### config.mk
export PLATFORM = asap7
export DESIGN_NAME = decoder_5to32
export DESIGN_NICKNAME = d
export VERILOG_FILES = /design/src/rtl/decoder_5to32.sv
export SDC_FILE = /design/constraint.sdc
export NUM_CORES = 1
export LEC_CHECK = 0
export ABC_AREA = 1
export BUFFER_PORTS_ARGS = -buffer_cell BUFx2_ASAP7_75t_R
export CORE_MARGIN = 1.2
export CORE_UTILIZATION = 55
export CORNER = TC
export CTS_BUF_LIST = BUFx8_ASAP7_75t_R
export CTS_CLUSTER_DIAMETER = 10
export CTS_CLUSTER_SIZE = 28
export DETAILED_ROUTE_END_ITERATION = 8
export PLACE_DENSITY = 0.83
export SLEW_MARGIN = 30
export SYNTH_ARGS = -nofsm -noshare
export SYNTH_HDL_FRONTEND = slang
export SYNTH_SLANG_ARGS = --single-unit
### constraint.sdc
# times in ps, capacitances in fF
create_clock -name clk -period 160 [get_ports clk]
set_input_delay 24 -clock clk [delete_from_list [all_inputs] [get_ports clk]]
set_output_delay 24 -clock clk [all_outputs]
set_load 5 [all_outputs]
### src/rtl/decoder_5to32.sv
// decoder_5to32: registered 5-to-32 one-hot decoder with enable.
// Used as a chip-select / register-bank write-strobe generator. The output
// word and the valid flag are both registered. The asynchronous active-low
// reset forces the output word to its idle value and clears valid.
// OUT_ACTIVE_LOW inverts the output word: all-ones when idle, and a single
// zero on the selected line.

module decoder_5to32 #(
    parameter bit OUT_ACTIVE_LOW = 1'b0
) (
    input  logic        clk,
    input  logic        rst_n,
    input  logic [4:0]  a,
    input  logic        enable,
    output logic [31:0] y,
    output logic        valid
);

    // Value seen on y when no line is selected (reset or enable low)
    localparam logic [31:0] IDLE_WORD = OUT_ACTIVE_LOW ? 32'hFFFF_FFFF : 32'h0000_0000;

    // Active-high one-hot image of a 5-bit select; every select value is legal
    function automatic logic [31:0] decode_onehot(input logic [4:0] sel);
        logic [31:0] v;
        v      = 32'h0000_0000;
        v[sel] = 1'b1;
        return v;
    endfunction

    logic [31:0] w_hot;
    logic [31:0] w_y_next;
    logic [31:0] r_y;
    logic        r_valid;

    // Next-state decode: one-hot when enabled, all lines inactive otherwise
    always_comb begin
        w_hot    = 32'h0000_0000;
        w_y_next = IDLE_WORD;
        if (enable) begin
            w_hot = decode_onehot(a);
        end else begin
            w_hot = 32'h0000_0000;
        end
        if (OUT_ACTIVE_LOW) begin
            w_y_next = ~w_hot;
        end else begin
            w_y_next = w_hot;
        end
    end

    // Output registers: reset clears them immediately, otherwise capture the decode
    always_ff @(posedge clk or negedge rst_n) begin
        if (!rst_n) begin
            r_y     <= IDLE_WORD;
            r_valid <= 1'b0;
        end else begin
            r_y     <= w_y_next;
            r_valid <= enable;
        end
    end

    assign y     = r_y;
    assign valid = r_valid;

endmodule

# Word-level counts from Yosys, hierarchy flattened

Cells that the tools add are included.

$lt $le $gt $ge: 2
Mux-type cells: 3
Reduce and logical (&&, ||, !) cells: 1

Operators with widths:

| kind                                                                                 | number |
|---|---|
| 32-bit 2-to-1 mux                                                                    | 1 |
| 5-bit by 6-bit less-than comparator with 1-bit output (second input constant)        | 1 |
| 1-bit demux with 5-bit select                                                        | 1 |
| 5-bit by 1-bit greater-or-equal comparator with 1-bit output (second input constant) | 1 |
| 1-bit logical AND                                                                    | 1 |
| 1-bit 2-to-1 mux                                                                     | 1 |

Register bits: 33
Input bits: 8
Output and inout bits: 33
Logic and storage cells: 8

# Longest topological paths before layout

Gate-level depths: netlist (run 1).

Word-level depth: 5
Gate-level depth with buffers: 4

# Worst setup path before layout (run 1)

No wires, ideal clock.

Path type: input-to-reg
From: input a[2]
To: register r_y[10], in the netlist y[10]
Setup time: 25.9 ps
Arrival time: 99.2 ps
Required time: 134.1 ps
Setup slack: 34.9 ps
Stages on the path: 4
Path through: BUFx6f > INVx2 > NAND3x1 > NOR2x1

Cells in the longest elaborated chain, start to end: 5

Ends and longest elaborated chain:

| item                                                                                                                                                               | RTL line | text |
|---|---|---|
| from (decl)                                                                                                                                                        | 13       | `input logic [4:0] a,` |
| 5-bit by 6-bit less-than comparator with 1-bit output (not written as such) / 5-bit by 1-bit greater-or-equal comparator with 1-bit output (equally long branches) | 26       | `v[sel] = 1'b1;` |
| 1-bit logical AND (not written as such)                                                                                                                            | 26       |  |
| 1-bit 2-to-1 mux (not written as such)                                                                                                                             | 26       |  |
| 1-bit demux with 5-bit select *                                                                                                                                    | 26       |  |
| 32-bit 2-to-1 mux *                                                                                                                                                | 39       | `if (enable) begin` |
| net w_hot[10]                                                                                                                                                      | 30       | `logic [31:0] w_hot;` |
| to (signal assigned)                                                                                                                                               | 57       | `r_y <= w_y_next;` |
| to (decl)                                                                                                                                                          | 32       | `logic [31:0] r_y;` |

Mark *: on every way through the listed nets, which the timed path passes. The rest lies on a longest branch.

# Worst setup path in the final report (run 1)

From: register r_y[16], in the netlist y[16]
To: output y[16]

RTL lines:

| item      | RTL line | text |
|---|---|---|
| to (decl) | 15       | `output logic [31:0] y,` |

No word-level cell between the ends.

==> impl_metrics.env, run 1 <==
export IMPL_io_buffer_count=40
export IMPL_startpoint_type="flop"
export IMPL_worstMarginPinSlew_ps=141
export IMPL_synth_xor_area_share_pct=0
export IMPL_min_path_type="primary input to asynchronous set/reset pin"
export IMPL_netlist_area_sq_um=20.9
export IMPL_period_share_pct=103
export IMPL_final_layout_size_suffix_gt1_share_pct=34.3
export IMPL_numCtsBuffers=5
export IMPL_maxSlewViolCount=0
export IMPL_post_drt_wl_per_cell_microns=1.25
export IMPL_grt_ovfl_total=0
export IMPL_yosys_warnings=1
export IMPL_p_leak_uw=0.0184
export IMPL_setup_viol=27
export IMPL_multi_input_area_sq_um=5.79
export IMPL_critPathCaptureType="output pin"
export IMPL_place_gp_congestion=0.483
export IMPL_synth_cell_types=13
export IMPL_core_area_sq_um=36.2
export IMPL_antenna_cells=0
export IMPL_arrival_ps=140
export IMPL_cts_tree="done"
export IMPL_fp_dieH_microns=8.57
export IMPL_dp_hpwl_microns=238
export IMPL_rsz0062_at_grt="yes"
export IMPL_outcome="complete, but fails checks"
export IMPL_clock_root_buffer="BUFx8"
export IMPL_dr_total_vias=1152
export IMPL_ioPinCount=41
export IMPL_cts_path_max_buffers=2
export IMPL_antenna_left=0
export IMPL_grt_use_total_pct=5.61
export IMPL_regArea_sq_um=12.5
export IMPL_grt_max_degree=34
export IMPL_clk_pin_slew_ps=14
export IMPL_drtIter0Drc=8
export IMPL_layout_nets=208
export IMPL_violations="negative setup slack"
export IMPL_first_pass_iters=2
export IMPL_grt_pass1_vias=1178
export IMPL_drc=0
export IMPL_htreeDepth=2
export IMPL_critPathMaxFanout=1
export IMPL_synth_area_per_cell_sq_um=0.173
export IMPL_period_needed_ps=164
export IMPL_max_freq_ghz=6.09
export IMPL_grt_pass1_wl_microns=526
export IMPL_synth_simple_area_share_pct=27.7
export IMPL_via_per_inst=4.70
export IMPL_synthCells=121
export IMPL_synth_seq_cells=33
export IMPL_critPathKind="flop to output pin"
export IMPL_maxSlewHeadroom_pct=56.1
export IMPL_drv_cap=0
export IMPL_layout_setup_ws_ps=-4.33
export IMPL_cts_sinks=33
export IMPL_fillers=168
export IMPL_die_x_microns=8.57
export IMPL_yosys_area_share_adder_pct=0
export IMPL_rows=22
export IMPL_vdd_drop_max_v=0.00522
export IMPL_start_util_pct=57.7
export IMPL_area_growth_pct=32.0
export IMPL_hold_slack_ps=0.619
export IMPL_dp_slack_ps=7.05
export IMPL_seq_area_frac_synth_pct=59.8
export IMPL_required_ps=136
export IMPL_cts_setup_buffers=0
export IMPL_wl_microns=307
export IMPL_hold_viol=0
export IMPL_synth_compound_area_share_pct=0
export IMPL_die_area_sq_um=73.4
export IMPL_synth_comb_area_leader="simple AND/OR/NAND/NOR gates"
export IMPL_power_density_nw_per_um2=13900
[how the worst max path moves through the flow]
stage	from	to	slack, ps	cells past startpoint
2_1_floorplan	a[2]	y[10]	35	4
3_3_place_gp	enable	y[8]	11	3
3_5_place_dp	enable	y[8]	7	3
4_1_cts	y[30]	y[30]	-3	2
5_1_grt	y[6]	y[6]	-10	2
6_report	y[16]	y[16]	-4	2
[worst max-delay path, stage by stage (launching register included)]
cell and delay, ps:
DFFASRHQNx1 56, INVx1 13, BUFx3 24
[placed cells by master, fill, tap and decap left out, drive strengths merged]
| cell type | instances |
|---|---|
| TIEHI | 33 |
| BUF | 49 |
| INV | 41 |
| NOR2 | 33 |
| DFFASRHQN | 33 |
| NAND3 | 10 |
| NAND2 | 2 |
[cell type report]
type                            count  share of cell area, %
Timing Repair Buffer               44                   13.5
Tie cell                           33                   5.23
Tap cell                           44                   4.65
Sequential cell                    33                   45.3
Clock inverter                      3                  0.581
Clock buffer                        5                   3.17
Inverter                           38                   6.55
Multi-Input combinational cell     45                   21.0
[through the flow]
stage	setup TNS [ps]	area, sq um	std cells	utilization, %	total power [uW]
2_1_floorplan	0	22.3	153	-	183
3_3_place_gp	0	26.0	236	71.8	193
3_5_place_dp	0	26.0	236	71.8	194
4_1_cts	-40.1	27.6	245	76.1	386
5_1_grt	-181	27.6	245	76.1	397
6_report	-33.6	27.6	245	76.1	385
[what timing repair did]
action	CTS	global route
gates resized for setup	33	0
pin swaps	0	0
hold buffers	1	0
endpoints found under the hold margin	1	0
setup endpoints to repair	33	33
[power by group]
group	internal [uW]	switching, uW
Sequential	140	0.792
Combinational	12.4	39.7
Clock	110	81.8
Total	262	122
[cells in the mapped netlist, drive strengths merged]
| master | instances | area, sq um |
|---|---|---|
| TIEHI | 1 | 0.0437 |
| DFFASRHQN | 33 | 12.5 |
| NAND3 | 10 | 2.26 |
| NAND2 | 2 | 0.175 |
| BUF | 4 | 0.758 |
| INV | 38 | 1.81 |
| NOR2 | 33 | 3.35 |
[sequential cells by signal, indices dropped and copies added (netlist names)]
signal / count
y: 32
valid: 1
[logic make-up after synthesis]
kind of cell           Yosys count
DFF                             33
other                            1
buffers and inverters           42
and+or+nand+nor                 45
[metal layers]
metal / GRT usage (%) / routed length, microns
M2: 9.57 / 97
M3: 12.0 / 160
M5: 2.95 / 21
M6: 0 / 0
M4: 2.94 / 27
M7: 0 / 0
Note: power is estimated with default switching activity, not from simulation.
==> inputs of run 2 (changes only) <==
==> config.mk (replaced) <==
export PLATFORM = asap7
export DESIGN_NAME = decoder_5to32
export DESIGN_NICKNAME = d
export VERILOG_FILES = /design/src/rtl/decoder_5to32.sv
export SDC_FILE = /design/constraint.sdc
export NUM_CORES = 1
export LEC_CHECK = 0
export BUFFER_PORTS_ARGS = -buffer_cell BUFx2_ASAP7_75t_R
export CORE_MARGIN = 1.2
export CORE_UTILIZATION = 54
export CORNER = TC
export CTS_BUF_LIST = BUFx8_ASAP7_75t_R
export CTS_CLUSTER_DIAMETER = 10
export CTS_CLUSTER_SIZE = 28
export DETAILED_ROUTE_END_ITERATION = 8
export PLACE_DENSITY = 0.82
export SYNTH_ARGS = -nofsm -noshare
export SYNTH_HDL_FRONTEND = slang
export SYNTH_SLANG_ARGS = --single-unit
==> run 2 against run 1 <==
  * The run ends with negative hold slack, negative setup slack unresolved
  * Sequential share of layout area grew 2.2 points
  * Area after synthesis shrank 9.3%
  * Worst hold slack lost 1.3 ps
  * Design area shrank 4.6%
  * Worst setup slack lost 0.45 ps
  * Sequential power is essentially flat
  * Synthesized cell count shrank 0.83%
  * Total power grew 8.7%
  * Critical endpoint is now y[14]
  * Largest cell class unchanged
==> impl_metrics.env, run 2 <==
export IMPL_outcome="complete, but fails checks"
export IMPL_violations="negative hold slack, negative setup slack"
export IMPL_seq_area_frac_synth_pct=65.9
export IMPL_critPathCaptureType="output pin"
export IMPL_grt_pass1_wl_microns=556
export IMPL_p_total_uw=418
export IMPL_p_comb_share_pct=10.6
export IMPL_die_area_sq_um=69.3
export IMPL_instances_no_fill=244
export IMPL_fillers=159
export IMPL_maxSlewHeadroom_pct=56.3
export IMPL_period_share_pct=103
export IMPL_dr_total_vias=1238
export IMPL_switchingPower_uw=115
export IMPL_yosys_area_share_adder_pct=0
export IMPL_multi_input_area_sq_um=4.23
export IMPL_via_per_inst=5.07
export IMPL_power_density_nw_per_um2=15900
export IMPL_place_area_sq_um=24.5
export IMPL_synth_area_per_cell_sq_um=0.158
export IMPL_core_area_sq_um=33.1
export IMPL_drtIter0Drc=33
export IMPL_yosys_area_top_type_share_pct=65.9
export IMPL_numCtsBuffers=5
export IMPL_max_freq_ghz=6.07
export IMPL_die_x_microns=8.33
export IMPL_critPathMaxFanout=1
export IMPL_grt_use_total_pct=6.61
export IMPL_drv_cap=0
export IMPL_postLayoutCellArea_sq_um=26.3
export IMPL_cts_path_max_buffers=2
export IMPL_setup_viol=31
export IMPL_place_gp_congestion=0.471
export IMPL_ioPinCount=41
export IMPL_final_cell_mix="BUFx3 (38), INVx1 (36), DFFASRHQNx1 (33), TIEHIx1 (33), AND2x2 (22)"
export IMPL_grt_max_degree=34
export IMPL_synth_xor_area_share_pct=0
export IMPL_worstMarginPinSlew_ps=140
export IMPL_clockPowerShare_pct=55.8
export IMPL_post_drt_wl_per_cell_microns=1.41
export IMPL_final_layout_size_suffix_gt1_share_pct=45.0
export IMPL_rows=21
export IMPL_cts_sinks=33
export IMPL_clock_root_buffer="BUFx8"
export IMPL_netlist_top_cells_area="DFFASRHQNx1 (66%), AND2x2 (10%), INVx1 (8.3%)"
export IMPL_cpMaxStageDelayCell="DFFASRHQNx1"
export IMPL_antenna_cells=0
export IMPL_required_ps=136
export IMPL_maxSlewViolCount=0
export IMPL_max_stage_delay_ps=56
export IMPL_hold_viol=4
export IMPL_startpoint_type="flop"
export IMPL_layout_commonest_cell="BUFx3"
export IMPL_synth_most_common_cell="INVx1"
export IMPL_cts_tree="done"
export IMPL_wl_microns=344
export IMPL_tns_ps=-54.1
export IMPL_synth_seq_cells=33
export IMPL_synth_cell_types=13
export IMPL_fp_dieH_microns=8.33
export IMPL_p_leak_uw=0.0206
export IMPL_crit_chain="INVx1 -> BUFx3"
export IMPL_internal_power_uw=303
export IMPL_dp_hpwl_microns=268
export IMPL_synth_top_area_cell="DFFASRHQNx1"
export IMPL_first_pass_iters=2
export IMPL_vdd_drop_max_v=0.0122
export IMPL_area_growth_pct=38.7
export IMPL_antenna_left=0
export IMPL_yosys_warnings=1
export IMPL_synthTopCellsByCount="INVx1 (36), DFFASRHQNx1 (33), AND2x2 (22)"
export IMPL_grt_pass1_vias=1130
export IMPL_synth_simple_area_share_pct=22.3
export IMPL_period_needed_ps=165
export IMPL_netlist_area_sq_um=19.0
export IMPL_critPathKind="flop to output pin"
export IMPL_synth_flop_cell="DFFASRHQNx1"
export IMPL_rsz0062_at_grt="yes"
export IMPL_synthCells=120
export IMPL_grt_ovfl_total=0
export IMPL_regArea_sq_um=12.5
export IMPL_htreeDepth=2
export IMPL_start_util_pct=57.4
export IMPL_synth_comb_area_leader="simple AND/OR/NAND/NOR gates"
export IMPL_largest_register_ffs=32
export IMPL_dp_cells=235
export IMPL_synthArstFlopShare_pct=100
export IMPL_drc=0
export IMPL_layout_nets=209
export IMPL_layout_setup_ws_ps=-4.78
export IMPL_clk_pin_slew_ps=14
export IMPL_sequentialPowerShare_pct=33.6
export IMPL_hold_slack_ps=-0.716
export IMPL_netSwitchingFraction_pct=27.6
export IMPL_arrival_ps=141
export IMPL_min_path_type="primary input to asynchronous set/reset pin"
export IMPL_synth_compound_area_share_pct=0
export IMPL_io_buffer_count=40
-- run 2: changes by cell type in the layout (fill, tap and decap cells not counted), sizes merged, moves of 4 or more --
cell / before / now
NOR2: 33 / 2
AND2: 0 / 22
AND3: 0 / 11
NAND3: 10 / 0
AND4: 0 / 8
BUF: 49 / 53
-- run 2: path summary, 6_finish.rpt --
path,depth (start not counted),start,slack [ps],end
setup / recovery,2,y[14],-5,y[14]
hold / removal,1,rst_n,-0.7,y[19]
max in group asynchronous,1,rst_n,130,y[25]
min in group clk,2,a[4],3,y[27]
-- run 2: final cells by class --
class                           count  area share (%)
Clock buffer                        7            4.65
Clock inverter                      1           0.222
Inverter                           38            6.54
Multi-Input combinational cell     44            16.1
Sequential cell                    33            47.5
Tap cell                           42            4.65
Tie cell                           33            5.48
Timing Repair Buffer               46            14.8
-- run 2: power by group through the flow --
stage / combinational (uW) / sequential, uW / clock [uW]
floorplan: 28.2 / 144 / 0
global placement: 41.6 / 144 / 0
detailed placement: 42.3 / 144 / 0
CTS: 44.0 / 141 / 234
global route: 46.8 / 141 / 242
finish: 44.3 / 140 / 233
-- run 2: worst max-delay path: cells and delay by family (launching register included) --
kind / cells / cell delay, ps
flip-flops: 1 / 56
buffers and inverters: 2 / 37
-- run 2: logic make-up after synthesis --
| group | after synthesis |
|---|---|
| buffers and inverters | 42 |
| DFF | 33 |
| other | 1 |
| and+or+nand+nor | 44 |
-- run 2: routing by layer --
| layer | wire (microns) | global-route usage (%) | vias up |
|---|---|---|---|
| M3 | 176 | 13.4 | 86 |
| M7 | 0 | 0 | - |
| M2 | 110 | 12.7 | 653 |
| M5 | 19 | 2.70 | 0 |
| M6 | 0 | 0 | 0 |
| M4 | 38 | 3.75 | 24 |
| M1 | - | - | 475 |
-- run 2: repair_timing --
action	4_1_cts	5_1_grt
setup endpoints to repair	33	33
hold buffers	1	0
resized for setup	33	0
endpoints found under the hold margin	1	0
setup buffers	0	0
-- run 2: per-stage QoR --
stage	setup WS [ps]	util [%]	hold WS, ps
after floorplan	23.8	-	2.84
final	-4.78	79.6	-0.716
after global placement	5.30	74.0	38.4
after detailed placement	3.33	74.0	38.7
after CTS	-5.04	79.6	1.91
after global routing	-9.73	79.6	2.46
==> inputs of run 3 (changes only) <==
--- a/config.mk
+++ b/config.mk
@@ -10,10 +10,11 @@
 export CORE_UTILIZATION = 54
 export CORNER = TC
 export CTS_BUF_LIST = BUFx8_ASAP7_75t_R
-export CTS_CLUSTER_DIAMETER = 10
+export CTS_CLUSTER_DIAMETER = 15
 export CTS_CLUSTER_SIZE = 28
 export DETAILED_ROUTE_END_ITERATION = 8
 export PLACE_DENSITY = 0.82
+export SETUP_SLACK_MARGIN = 40.0
 export SYNTH_ARGS = -nofsm -noshare
 export SYNTH_HDL_FRONTEND = slang
 export SYNTH_SLANG_ARGS = --single-unit
==> run 3 against run 2 <==
  * The run ends with negative setup slack unresolved
  * First-iteration DRC count down 79%
  * Global-route usage down 0.25 points
  * Via count shrank 0.81%
  * Clock-buffer cell count did not move
  * Cell count unchanged
  * Fmax fell by 0.66%
  * Utilization is 1.1 points higher
  * Design area increased by 1.4%
  * Non-clock buffer count stayed put
  * Die area is the same
  * Critical path type unchanged
  * Critical endpoint is now y[27]
==> impl_metrics.env, run 3 (same netlist as run 2, synthesis figures left out) <==
export IMPL_dp_hpwl_microns=254
export IMPL_crit_chain="INVx1 -> BUFx3"
export IMPL_core_area_sq_um=33.1
export IMPL_outcome="complete, but fails checks"
export IMPL_max_freq_ghz=6.03
export IMPL_p_leak_uw=0.0211
export IMPL_cts_path_max_buffers=2
export IMPL_max_stage_delay_ps=57
export IMPL_layout_nets=209
export IMPL_grt_ovfl_total=0
export IMPL_io_buffer_count=40
export IMPL_numCtsBuffers=5
export IMPL_startpoint_type="flop"
export IMPL_die_x_microns=8.33
export IMPL_rows=21
export IMPL_area_growth_pct=40.7
export IMPL_htreeDepth=2
export IMPL_layout_commonest_cell="BUFx3"
export IMPL_hold_slack_ps=1.21
export IMPL_dr_total_vias=1228
export IMPL_grt_max_degree=34
export IMPL_arrival_ps=142
export IMPL_grt_use_total_pct=6.36
export IMPL_start_util_pct=57.4
export IMPL_drc=0
export IMPL_layout_setup_ws_ps=-5.88
export IMPL_critPathMaxFanout=1
export IMPL_utilization_pct=80.7
export IMPL_vdd_drop_max_v=0.0120
export IMPL_setup_viol=17
export IMPL_hold_viol=0
export IMPL_clock_root_buffer="BUFx8"
export IMPL_rsz0062_at_grt="yes"
export IMPL_grt_pass1_wl_microns=540
export IMPL_via_per_inst=5.03
export IMPL_critPathCaptureType="output pin"
export IMPL_maxSlewHeadroom_pct=57.3
export IMPL_die_area_sq_um=69.3
export IMPL_clk_pin_slew_ps=14
export IMPL_drtIter0Drc=7
export IMPL_wl_microns=322
export IMPL_first_pass_iters=2
export IMPL_required_ps=136
export IMPL_post_drt_wl_per_cell_microns=1.32
export IMPL_fillers=136
export IMPL_min_path_type="primary input to asynchronous set/reset pin"
export IMPL_antenna_left=0
export IMPL_ioPinCount=41
export IMPL_period_needed_ps=166
export IMPL_fp_dieH_microns=8.33
export IMPL_drv_cap=0
export IMPL_multi_input_area_sq_um=4.52
export IMPL_worstMarginPinSlew_ps=137
export IMPL_cts_tree="done"
export IMPL_final_layout_size_suffix_gt1_share_pct=47.0
export IMPL_grt_pass1_vias=1207
export IMPL_maxSlewViolCount=0
export IMPL_period_share_pct=104
export IMPL_final_cell_mix="BUFx3 (37), INVx1 (35), DFFASRHQNx1 (33), TIEHIx1 (33), AND2x2 (22)"
export IMPL_p_total_uw=416
export IMPL_critPathKind="flop to output pin"
export IMPL_place_gp_congestion=0.471
export IMPL_regArea_sq_um=12.5
export IMPL_violations="negative setup slack"
export IMPL_antenna_cells=0
export IMPL_power_density_nw_per_um2=15600
export IMPL_largest_register_ffs=32
export IMPL_cts_setup_buffers=0
export IMPL_cts_sinks=33
export IMPL_cpMaxStageDelayCell="DFFASRHQNx1"
[run 3: changes by cell type in the layout (fill, tap and decap cells not counted)]
cell    before  now
BUFx3       38   37
AND3x1       7    5
AND3x4       0    2
NOR2x1       1    0
NOR2x2       1    2
INVx1       36   35
INVx2        1    2
BUFx6f       0    1
[run 3: timing repair]
| item | in CTS | in global routing |
|---|---|---|
| gates cloned | 0 | 0 |
| hold buffers | 1 | 0 |
| resized for setup | 33 | 0 |
| endpoints found under the setup margin | 33 | 33 |
| hold endpoints to repair | 1 | 0 |
[run 3: stage by stage]
stage	std cells	worst slack [ps]	instance area [sq um]	TNS [ps]
2_1_floorplan	152	30.6	21.0	0
3_3_place_gp	235	3.72	24.8	0
3_5_place_dp	235	3.71	24.8	0
4_1_cts	244	-4.06	26.7	-35.3
5_1_grt	244	-10.5	26.7	-179
6_report	244	-5.88	26.7	-27.9
[run 3: how the worst max path moves through the flow]
stage | to | cells past startpoint | slack, ps | from
5_1_grt | y[27] | 2 | -10 | y[27]
3_3_place_gp | y[29] | 4 | 4 | a[1]
4_1_cts | y[29] | 2 | -4 | y[29]
2_1_floorplan | y[28] | 4 | 31 | a[0]
6_report | y[27] | 2 | -6 | y[27]
3_5_place_dp | y[29] | 4 | 4 | a[1]
[run 3: final cells by class]
class                           count  share of cell area, %
Multi-Input combinational cell     44                   16.9
Tap cell                           42                   4.59
Sequential cell                    33                   46.9
Clock inverter                      1                  0.219
Clock buffer                        7                   4.59
Timing Repair Buffer               46                   14.9
Tie cell                           33                   5.41
Inverter                           38                   6.50
[run 3: where the power goes]
part           switching [uW]  internal (uW)
Sequential              0.743            140
Clock                    80.3            149
Combinational            31.1           14.7
[run 3: routing by layer]
metal	wire [microns]	vias up	track usage, %
M1	-	475	-
M2	109	643	12.3
M3	159	86	13.0
M4	31	24	2.84
M5	21	0	3.26
M6	0	0	0
M7	0	-	0
[run 3: worst max-delay path: cells and delay by family (launching register included)]
kind,cells,cell delay [ps]
buf+inv,2,38
flops,1,57
